==> src/rtl/conv_stream_driver.sv <==
// conv_stream_driver: host-loaded x/f vector source and y result sink for the 1-D convolution core, with run latency count.
module conv_stream_driver #(
  parameter int DATA_N      = 8,
  parameter int LG_DATA_N   = 3,
  parameter int FILTER_N    = 4,
  parameter int LG_FILTER_N = 2,
  parameter int CONV_N      = 5,
  parameter int LG_CONV_N   = 3,
  parameter int DATA_W      = 8,
  parameter int Y_W         = 18
) (
  input  logic                 clk,
  input  logic                 reset_n,
  input  logic                 ld_en,
  input  logic                 ld_sel,
  input  logic [LG_DATA_N-1:0] ld_addr,
  input  logic [DATA_W-1:0]    ld_data,
  input  logic                 start,
  output logic                 busy,
  output logic                 done,
  output logic [15:0]          cycles,
  output logic                 m_valid_x,
  output logic [DATA_W-1:0]    m_data_x,
  input  logic                 s_ready_x,
  output logic                 m_valid_f,
  output logic [DATA_W-1:0]    m_data_f,
  input  logic                 s_ready_f,
  input  logic                 s_valid_y,
  input  logic [Y_W-1:0]       s_data_y,
  output logic                 m_ready_y,
  input  logic [LG_CONV_N-1:0] rd_addr,
  output logic [Y_W-1:0]       rd_data
);
  typedef enum logic [1:0] {IDLE, SEND, RECV, DONE} state_t;
  state_t                 state_q, state_d;
  logic [LG_DATA_N:0]     cnt_x_q, cnt_x_d;
  logic [LG_FILTER_N:0]   cnt_f_q, cnt_f_d;
  logic [LG_CONV_N-1:0]   cnt_y_q, cnt_y_d;
  logic [15:0]            cycles_q, cycles_d;
  logic [DATA_W-1:0]      x_buf_q [DATA_N];
  logic [DATA_W-1:0]      f_buf_q [FILTER_N];
  logic [Y_W-1:0]         y_buf_q [CONV_N];
  logic                   fire_x, fire_f, fire_y;
  assign busy      = state_q == SEND || state_q == RECV;
  assign done      = state_q == DONE;
  assign m_ready_y = state_q == RECV;
  assign m_valid_x = state_q == SEND && cnt_x_q < (LG_DATA_N+1)'(DATA_N);
  assign m_valid_f = state_q == SEND && cnt_f_q < (LG_FILTER_N+1)'(FILTER_N);
  // Data is gated by valid so the channels idle at zero; the counter only moves on acceptance, keeping data stable.
  assign m_data_x  = m_valid_x ? x_buf_q[cnt_x_q[LG_DATA_N-1:0]] : '0;
  assign m_data_f  = m_valid_f ? f_buf_q[cnt_f_q[LG_FILTER_N-1:0]] : '0;
  assign fire_x    = m_valid_x & s_ready_x;
  assign fire_f    = m_valid_f & s_ready_f;
  assign fire_y    = m_ready_y & s_valid_y;
  assign rd_data   = int'(rd_addr) < CONV_N ? y_buf_q[rd_addr] : '0;
  assign cycles    = cycles_q;
  always_comb begin
    state_d  = state_q;
    cnt_x_d  = cnt_x_q + (LG_DATA_N+1)'(fire_x);
    cnt_f_d  = cnt_f_q + (LG_FILTER_N+1)'(fire_f);
    cnt_y_d  = cnt_y_q + LG_CONV_N'(fire_y);
    cycles_d = busy && cycles_q != 16'hFFFF ? cycles_q + 16'd1 : cycles_q;
    case (state_q)
      IDLE: if (start) begin
        state_d  = SEND;
        cnt_x_d  = '0;
        cnt_f_d  = '0;
        cnt_y_d  = '0;
        cycles_d = '0;
      end
      SEND: state_d = cnt_x_d == (LG_DATA_N+1)'(DATA_N) && cnt_f_d == (LG_FILTER_N+1)'(FILTER_N) ? RECV : SEND;
      RECV: state_d = fire_y && cnt_y_q == LG_CONV_N'(CONV_N-1) ? DONE : RECV;
      default: state_d = IDLE;
    endcase
  end
  always_ff @(posedge clk or negedge reset_n) begin
    if (!reset_n) begin
      state_q  <= IDLE;
      cnt_x_q  <= '0;
      cnt_f_q  <= '0;
      cnt_y_q  <= '0;
      cycles_q <= '0;
      for (int i = 0; i < DATA_N; i++) x_buf_q[i] <= '0;
      for (int i = 0; i < FILTER_N; i++) f_buf_q[i] <= '0;
      for (int i = 0; i < CONV_N; i++) y_buf_q[i] <= '0;
    end else begin
      state_q  <= state_d;
      cnt_x_q  <= cnt_x_d;
      cnt_f_q  <= cnt_f_d;
      cnt_y_q  <= cnt_y_d;
      cycles_q <= cycles_d;
      if (state_q == IDLE && ld_en && !ld_sel && int'(ld_addr) < DATA_N) x_buf_q[ld_addr] <= ld_data;
      if (state_q == IDLE && ld_en && ld_sel && int'(ld_addr) < FILTER_N) f_buf_q[ld_addr[LG_FILTER_N-1:0]] <= ld_data;
      if (fire_y) y_buf_q[cnt_y_q] <= s_data_y;
    end
  end
endmodule

==> config.mk <==
export PLATFORM = asap7
export DESIGN_NAME = conv_stream_driver
export DESIGN_NICKNAME = d
export VERILOG_FILES = /design/src/rtl/conv_stream_driver.sv
export SDC_FILE = /design/constraint.sdc
export NUM_CORES = 1
export LEC_CHECK = 0
export ABC_AREA = 1
export CAP_MARGIN = 20
export CORE_MARGIN = 1
export CORE_UTILIZATION = 30
export CORNER = TC
export DETAILED_ROUTE_END_ITERATION = 12
export DONT_BUFFER_PORTS = 1
export GPL_TIMING_DRIVEN = 0
export PLACE_DENSITY = 0.47
export SLEW_MARGIN = 20
export SYNTH_ARGS = -nofsm -noshare
export SYNTH_HDL_FRONTEND = slang
export SYNTH_SLANG_ARGS = --single-unit
==> constraint.sdc <==
# times in ps, capacitances in fF
create_clock -name clk -period 280 [get_ports clk]
set_clock_uncertainty 10 [all_clocks]
set_input_delay 56 -clock clk [delete_from_list [all_inputs] [get_ports clk]]
set_output_delay 56 -clock clk [all_outputs]
set_load 0.5 [all_outputs]
==> flow_summary.json, run 1 <==
{
  "path_cells": "BUFx6f -> INVx6 -> BUFx6f -> AO21x1 -> AO21x1 -> AO21x1 -> AOI21x1",
  "first_iter_violations": 188,
  "synth-xor-area-share": 0.00197,
  "cts.root.buffer_cell": "BUFx8",
  "grt_pass1_wl_um": 6260,
  "grt_overflow": 0,
  "groute.usage.overall": 0.0776,
  "routedWlPerCell_um": 2.46,
  "die_x_um": 25.3,
  "io_pins": 95,
  "critPathRequiredTime_ps": 214,
  "critPathCaptureType": "primary output",
  "violations": "negative setup slack",
  "n_antenna_cell": 0,
  "finalCriticalPeriod_ps": 355,
  "coreArea_um2": 540,
  "cp_common_cell": "AO21x1",
  "vias_per_cell": 6.81,
  "hold_viol": 0,
  "rsz0062_at_grt": "true",
  "port_buffers": 0,
  "hpwl_um": 2660,
  "fin_cells": 1721,
  "yosys_warnings": 1,
  "slowest_delay_ps": 60,
  "ant_nets": 0,
  "cp_num_buf_inv": 3,
  "cts_tree": "done",
  "slew_headroom": 0.199,
  "place_inst": 1494,
  "avgSynthCellArea_um2": 0.147,
  "cts.clk_slew.worst_paths_ps": 15,
  "crit_slowest_cell": "DFFASRHQNx1",
  "drc_errors": 0,
  "crit_fanout": 8,
  "wl_um": 4230,
  "cp.arrival_ps": 289,
  "gp_congestion": 0.563,
  "rows": 86,
  "worst_pin_slew_ps": 256,
  "setup_viol": 234,
  "start_util": 0.302,
  "finalCritPeriodShare": 1.27,
  "synth.cell_area_um2": 163,
  "die-area_um2": 641,
  "synth_comb_area_leader": "compound AO/OA/AOI/OAI gates",
  "ys_seq_elements": 214,
  "cts_buffers": 15,
  "synth_cell_type_count": 34,
  "status": "finished, violations left",
  "p_leak_nw": 205,
  "synth-simple-area-share": 0.182,
  "synth_top_area_cell": "DFFASRHQNx1",
  "dr.pass1.iters": 4,
  "synth_compound_area_frac": 0.249,
  "synth-adder-area-share": 0,
  "die_y_um": 25.3,
  "slew_violations": 0,
  "vias": 11700,
  "hold_path.class": "primary input to asynchronous set/reset pin",
  "critical_path_class": "register to primary output",
  "clock_sinks": 214,
  "crit_family": "compound AO/OA/AOI/OAI gates",
  "utilization": 0.408,
  "grt_pass1_vias": 10500,
  "final_nets": 1582,
  "synth_cells": 1109,
  "h-tree-depth": 1,
  "area_delta_synth_final_pct": 35.0,
  "worst_slack_ps": -75.4,
  "ys_top_cells_by_area": "DFFASRHQNx1 50%, AO21x1 17%, NOR2x1 11%",
  "irDropWorstVdd_mv": 6.25,
  "clock_latency_ps": 85,
  "tns_ps": -4651,
  "power_density_mw_per_mm2": 16300,
  "clk_path_buf_depth": 3,
  "startpoint_type": "register",
  "max_cap_viol_count": 0,
  "whs_ps": 3.95,
  "max_freq_mhz": 2810,
  "grt_max_degree": 215,
  "layout-drive-gt1-share": 0.389,
  "ys_seq_area_frac": 0.497,
  "synth_top_area_frac": 0.497
}
path summary, 6_finish.rpt:
kind | from | end | slack (ps) | cells after the start
worst max-delay path | cnt_x_q[1] | m_data_x[6] | -75 | 7
worst min-delay path | reset_n | y_buf_q[2] | 4 | 3
max in group asynchronous | reset_n | x_buf_q[47] | 89 | 4
worst min register to register | cycles[14] | cycles[14] | 52 | 1
min in group clk | ld_data[7] | f_buf_q[15] | 4 | 2
worst max register to register | state_q[1] | y_buf_q[36] | -33 | 10
cell families after synthesis:
group                     count (synthesis)
xor gates and xnor gates                  2
AOI/OAI and AO/OA                       436
and+or+nand+nor                         317
buffers and inverters                   139
DFF                                     214
other                                     1
Yosys cell counts:
master	count
AO21x2	47
NOR3x1	2
TIEHIx1	1
NAND3x1	3
NAND2x2	4
BUFx12f	7
INVx1	44
NAND3x2	2
NAND2x1	11
AND4x1	1
AND3x4	1
XOR2x2	2
OA21x2	29
BUFx3	28
BUFx2	40
AND2x4	1
AOI21x1	26
AND2x2	25
AO21x1	310
BUFx6f	9
OAI21x1	24
DFFASRHQNx1	214
AND3x1	29
INVx2	7
NOR2x2	3
INVx3	1
INVx4	2
OR2x2	1
AND5x2	2
NOR3x2	1
NOR2x1	209
INVx6	1
OR3x1	20
AND5x1	2
flip-flops by register name (all words and copies together), names as in the netlist:
name and count:
cnt_y_q 3, y_buf_q 90, state_q 2, cnt_x_q 4, cycles 16, x_buf_q 64
cnt_f_q 3, f_buf_q 32
through the flow:
stage               setup WS [ps]  power [mW]  instance area, um2
floorplan                   -4.12        2.34                 173
global placement            -35.7        2.50                 178
detailed placement          -37.2        2.50                 178
CTS                         -80.3        3.47                 209
global route                -90.1        3.72                 220
finish                      -75.4        3.60                 220
timing repair:
action,in CTS,in global routing
hold endpoints to repair,326,214
hold buffers,66,4
gates cloned,19,9
gates resized for setup,249,142
pin swaps,42,38
setup buffers,76,36
setup endpoints to repair,244,246
where the power goes:
| group | total, mW | switching (mW) | internal, mW |
|---|---|---|---|
| clock network | 0.720 | 0.335 | 0.385 |
| logic | 1.48 | 0.671 | 0.805 |
| registers | 1.40 | 0.219 | 1.18 |
| total | 3.60 | 1.23 | 2.37 |
worst register-to-register path, stage by stage (launching register included):
cell and delay [ps]:
DFFASRHQNx1 65, BUFx3 27, INVx3 10, NAND2x2 15
OR3x1 36, INVx1 14, AND3x1 29, BUFx6f 27
BUFx12f 30, NOR2x2 14, AO21x2 26
metal layers:
metal  routed length (um)  vias up  GRT usage
M1                      -     4351          -
M2                   1670     6836      0.180
M3                   2190      463      0.165
M4                    272       73     0.0181
M5                     98        0     0.0132
M6                      0        0          0
M7                      0        -          0
cell type report:
cell class	instances	area, um2
buffer	78	12.5
inverter	55	3.25
multi-input combinational	757	80.8
timing repair inverter	1	0.0875
clock buffer	22	5.19
tie	214	9.36
timing repair buffer	206	22.7
tap	172	5.02
clock inverter	2	0.219
sequential	214	81.1
fill	2681	320
layout by cell type, fill, tap and decap left out, types with 2 or more instances in the layout:
cell,Yosys,routed
AOI21x1,26,26
NAND2x2,4,9
AND2x2,25,25
NAND2x1,11,6
OR3x1,20,19
NOR2x2,3,141
BUFx6f,9,63
INVx1,44,35
BUFx12f,7,42
XOR2x2,2,2
OA21x2,29,29
AND5x2,2,4
NAND3x1,3,3
BUFx2,40,100
OAI21x1,24,24
BUFx8,0,7
INVx3,1,5
NAND3x2,2,4
NOR3x1,2,2
AND3x1,29,22
NOR2x1,209,71
BUFx3,28,73
TIEHIx1,1,214
AO21x1,310,310
DFFASRHQNx1,214,214
INVx4,2,5
AO21x2,47,47
BUFx4f,0,7
AND3x4,1,7
INVx6,1,2
INVx8,0,2
INVx2,7,7
BUFx16f,0,12
(Power assumes the default switching activity.)
==> run 2: changes to the inputs <==
- SETUP_SLACK_MARGIN: not set -> 2.0
==> run 2 against run 1 <==
  * The run still ends with negative setup slack unresolved
  * Register-to-register slack about the same
  * Maximum frequency hardly changed
  * Final area is 2.2% higher
  * Flip-flop and latch count is the same
  * Combinational power rose by 6%
  * Sequential share of layout area shrank 0.79 points
  * First-iteration DRC count is 4.3% higher
  * Largest power group unchanged
  * Core utilization up 0.90 points
  * Worst setup slack better by 0.14 ps
  * Cell count increased by 1.4%
  * Via count increased by 1.1%
==> flow_summary.json, run 2 (synthesis results as in run 1) <==
{
  "n_antenna_cell": 0,
  "largest_reg_flops": 90,
  "cp.arrival_ps": 289,
  "max_cap_viol_count": 0,
  "slew_violations": 0,
  "hold_viol": 0,
  "cts_buffers": 15,
  "crit_fanout": 6,
  "wl_um": 4290,
  "dr.pass1.iters": 4,
  "h-tree-depth": 1,
  "place_inst": 1494,
  "max_freq_mhz": 2810,
  "coreArea_um2": 540,
  "p_leak_nw": 216,
  "final_cell_mix": "310 x AO21x1, 214 x DFFASRHQNx1, 214 x TIEHIx1",
  "slew_headroom": 0.218,
  "groute.usage.overall": 0.0785,
  "cts.root.buffer_cell": "BUFx8",
  "layout-drive-gt1-share": 0.390,
  "rr_startpoint": "state_q[1]",
  "critical_path_class": "register to primary output",
  "layout_commonest_cell": "AO21x1",
  "min_path_cells": 2,
  "grt_max_degree": 215,
  "reg_top3": "y_buf_q x90, x_buf_q x64, f_buf_q x32",
  "grt_pass1_vias": 10800,
  "ant_nets": 0,
  "r2r_slack_ps": -34,
  "critPathRequiredTime_ps": 214,
  "finalCritPeriodShare": 1.27,
  "clock_sinks": 214,
  "fin_cells": 1745,
  "utilization": 0.417,
  "area_delta_synth_final_pct": 38.0,
  "top_register": "y_buf_q",
  "cts.clk_slew.worst_paths_ps": 16,
  "hold_path.class": "primary input to register",
  "rsz0062_at_grt": "true",
  "port_buffers": 0,
  "cts_tree": "done",
  "status": "finished, violations left",
  "whs_endpoint": "f_buf_q[29]",
  "die_x_um": 25.3,
  "io_pins": 95,
  "clk_path_buf_depth": 3,
  "routedWlPerCell_um": 2.46,
  "irDropWorstVdd_mv": 5.15,
  "critPathCaptureType": "primary output",
  "grt_pass1_wl_um": 6360,
  "clock_latency_ps": 85,
  "power_density_mw_per_mm2": 16400,
  "start_util": 0.302,
  "hpwl_um": 2650,
  "whs_ps": 4.42,
  "vias_per_cell": 6.79,
  "tns_ps": -5170,
  "setup_viol": 242,
  "drc_errors": 0,
  "die-area_um2": 641,
  "worst_slack_ps": -75.3,
  "pre_cts_slack_ps": -29.3,
  "rows": 86,
  "finalCriticalPeriod_ps": 355,
  "violations": "negative setup slack",
  "final_nets": 1605,
  "grt_overflow": 0,
  "vias": 11900,
  "startpoint_type": "register",
  "timing.rr.end": "y_buf_q[39]",
  "gp_congestion": 0.543,
  "holdCritStartpoint": "ld_data[5]",
  "first_iter_violations": 196,
  "worst_pin_slew_ps": 250,
  "die_y_um": 25.3,
  "r2r_cells": 10
}
run 2: cell count changes in the layout (fill, tap and decap cells not counted), sizes merged:
cell,previous run,this run
BUF,306,327
INV,58,60
CKINVDC,0,1
run 2: how the worst max path moves through the flow:
stage,end,from,cells after the start,slack [ps]
global placement,rd_data[15],rd_addr[0],7,-30
detailed placement,cycles[13],state_q[1],9,-29
floorplan,cycles[13],state_q[1],9,-4
finish,m_data_x[0],cnt_x_q[0],7,-75
global route,m_data_x[5],cnt_x_q[0],7,-90
CTS,m_data_x[4],cnt_x_q[0],7,-79
run 2: critical path: stages (launching register included):
cell	delay [ps]
DFFASRHQNx1	59
BUFx6f	26
INVx8	11
BUFx4f	23
AO21x1	22
AO21x1	23
AO21x1	23
AOI21x1	15
run 2: stage by stage:
step	area (um2)	total power [mW]
after detailed placement	178	2.50
after global placement	178	2.50
final	225	3.70
after global routing	225	3.83
after floorplan	173	2.34
after CTS	214	3.55
run 2: power by group:
group	switching [mW]	leakage, nW	internal (mW)
Combinational	0.694	166	0.874
Clock	0.349	8.64	0.398
Sequential	0.206	40.5	1.18
run 2: area by class of cell:
class                      count  area [um2]
tap                          172        5.02
clock buffer                  20        5.21
clock inverter                 5       0.714
timing repair buffer         229        26.9
buffer                        78        13.0
fill                        2631         315
inverter                      55        3.37
multi-input combinational    757        80.4
timing repair inverter         1      0.0875
tie                          214        9.36
sequential                   214        81.1
run 2: what timing repair did:
| action | CTS | global route |
|---|---|---|
| endpoints found under the setup margin | 250 | 253 |
| endpoints found under the hold margin | 326 | 133 |
| hold buffers | 66 | 3 |
| setup buffers | 97 | 35 |
| gates cloned | 24 | 8 |
| pin swaps | 47 | 39 |
| gates resized for setup | 294 | 145 |
run 2: layer usage:
metal	track usage	vias up	wire, um
M3	0.165	481	2190
M5	0.0133	0	102
M2	0.185	6901	1720
M7	0	-	0
M4	0.0178	75	278
M6	0	0	0
M1	-	4399	-
==> run 3: changes to the inputs <==
- RECOVER_POWER: not set -> 100
==> run 3 against run 2 <==
  * The flow finishes with violations (max-capacitance violations, max-slew violations, negative setup slack)
  * Hold slack got worse by 0.52 ps
  * Final area fell by 0.36%
  * Total power about the same
  * Highest routed layer unchanged
  * Critical endpoint unchanged
  * First-iteration DRC count grew 3.1%
  * Sequential power about the same
  * Die area did not move
  * Worst setup slack got worse by 0.49 ps
  * Maximum frequency down 0.14%
  * Largest power group unchanged
  * Via count fell by 0.26%
  * Critical path type unchanged
  * Non-clock buffer count stayed put
  * Register-to-register slack better by 2 ps
==> flow_summary.json, run 3 (synthesis results as in run 1) <==
{
  "coreArea_um2": 540,
  "groute.usage.overall": 0.0785,
  "m4_usage": 0.0178,
  "wl_um": 4300,
  "slew_headroom": -0.127,
  "largest_reg_flops": 90,
  "n_antenna_cell": 0,
  "port_buffers": 0,
  "ant_nets": 0,
  "tns_ps": -5709,
  "whs_ps": 3.90,
  "hold_viol": 0,
  "cts.clk_slew.worst_paths_ps": 16,
  "first_iter_violations": 202,
  "hpwl_um": 2650,
  "utilization": 0.415,
  "clk_path_buf_depth": 3,
  "pre_cts_slack_ps": -29.3,
  "startpoint_type": "register",
  "slowest_delay_ps": 59,
  "max_freq_mhz": 2810,
  "rows": 86,
  "status": "finished, violations left",
  "rsz0062_at_grt": "true",
  "violations": "max-capacitance violations, max-slew violations, negative setup slack",
  "die_x_um": 25.3,
  "dr.pass1.iters": 4,
  "final_nets": 1605,
  "place_inst": 1494,
  "finalPower_mw": 3.70,
  "top_register": "y_buf_q",
  "cts.root.buffer_cell": "BUFx8",
  "grt_pass1_vias": 10800,
  "grt_overflow": 0,
  "worst_slack_ps": -75.8,
  "cp.arrival_ps": 290,
  "cp_common_cell": "AO21x1",
  "h-tree-depth": 1,
  "grt_util_m2": 0.185,
  "clock_sinks": 214,
  "worst_pin_slew_ps": 361,
  "fillers": 2640,
  "grt.busiest_layer": "M2",
  "crit_fanout": 6,
  "crit_slowest_cell": "DFFASRHQNx1",
  "power_density_mw_per_mm2": 16500,
  "setup_viol": 294,
  "dpl-instance-area_um2": 178,
  "vias": 11800,
  "r2r_slack_ps": -32,
  "hold_path.class": "primary input to register",
  "routedWlPerCell_um": 2.46,
  "area_delta_synth_final_pct": 37.5,
  "grt_pass1_wl_um": 6360,
  "slew_violations": 77,
  "layout_commonest_cell": "AO21x1",
  "grt_max_degree": 215,
  "irDropWorstVdd_mv": 5.15,
  "io_pins": 95,
  "finalCriticalPeriod_ps": 356,
  "p_leak_nw": 214,
  "cts_tree": "done",
  "reg_top3": "y_buf_q x90, x_buf_q x64, f_buf_q x32",
  "gp_congestion": 0.543,
  "fin_cells": 1745,
  "grtUsagem3": 0.165,
  "finalCritPeriodShare": 1.27,
  "path_cells": "BUFx6f -> INVx8 -> BUFx4f -> AO21x1 -> AO21x1 -> AO21x1 -> AOI21x1",
  "max_cap_viol_count": 1,
  "critical_path_class": "register to primary output",
  "start_util": 0.302,
  "critPathCaptureType": "primary output",
  "die_y_um": 25.3,
  "critPathRequiredTime_ps": 214,
  "cts_buffers": 15,
  "final_cell_mix": "310 x AO21x1, 214 x DFFASRHQNx1, 214 x TIEHIx1",
  "vias_per_cell": 6.78,
  "drc_errors": 0,
  "clock_latency_ps": 85,
  "post-route-cell-area_um2": 224,
  "die-area_um2": 641,
  "layout-drive-gt1-share": 0.388
}
==> run 3: cell types whose count changed in the layout (fill, tap and decap cells not counted) <==
cell / delta
BUFx4: +1
INVx3: -1
BUFx24: -2
INVx1: +3
INVx2: -2
BUFx2: +5
BUFx3: -4
==> run 3: critical path: cells and delay by family (launching register included) <==
kind / cells / cell delay [ps]
compound gates: 4 / 83
buf+inv: 3 / 61
flops: 1 / 59
==> run 3: layout make-up <==
cell class / instances / area [um2] / share of cell area
repair buffers: 229 / 26.1 / 0.116
clock inverters: 5 / 0.714 / 0.00318
clock buffers: 20 / 5.21 / 0.0232
well taps: 172 / 5.02 / 0.0224
tie cells: 214 / 9.36 / 0.0417
flip-flops and latches: 214 / 81.1 / 0.362
multi-input cells: 757 / 80.4 / 0.359
inverters: 55 / 3.31 / 0.0148
repair inverters: 1 / 0.0875 / 0.000390
plain buffers: 78 / 13.0 / 0.0578
==> run 3: where the power goes <==
group | internal, mW | switching, mW | total [mW]
logic | 0.870 | 0.694 | 1.56
clock network | 0.398 | 0.349 | 0.747
registers | 1.18 | 0.206 | 1.39
==> run 3: repair_timing <==
action | in CTS | in global routing
hold buffers | 66 | 3
setup endpoints to repair | 250 | 253
pin swaps | 47 | 39
gates cloned | 24 | 8
endpoints found under the hold margin | 326 | 133
gates resized for setup | 294 | 145
setup buffers | 97 | 35
==> run 3: worst paths after layout <==
path,cells past startpoint,from,endpoint
setup / recovery,7,cnt_x_q[0],m_data_x[0]
hold reg to reg,1,cycles[14],cycles[14]
hold / removal,2,ld_data[5],f_buf_q[29]
setup reg to reg,10,state_q[1],y_buf_q[39]
min in group asynchronous,3,reset_n,cycles[11]
max in group asynchronous,4,reset_n,x_buf_q[60]
==> run 3: layer usage <==
layer / share of wire / wire, um
M5: 0.024 / 104
M4: 0.064 / 275
M2: 0.40 / 1710
M7: 0 / 0
M6: 0 / 0
M3: 0.51 / 2200
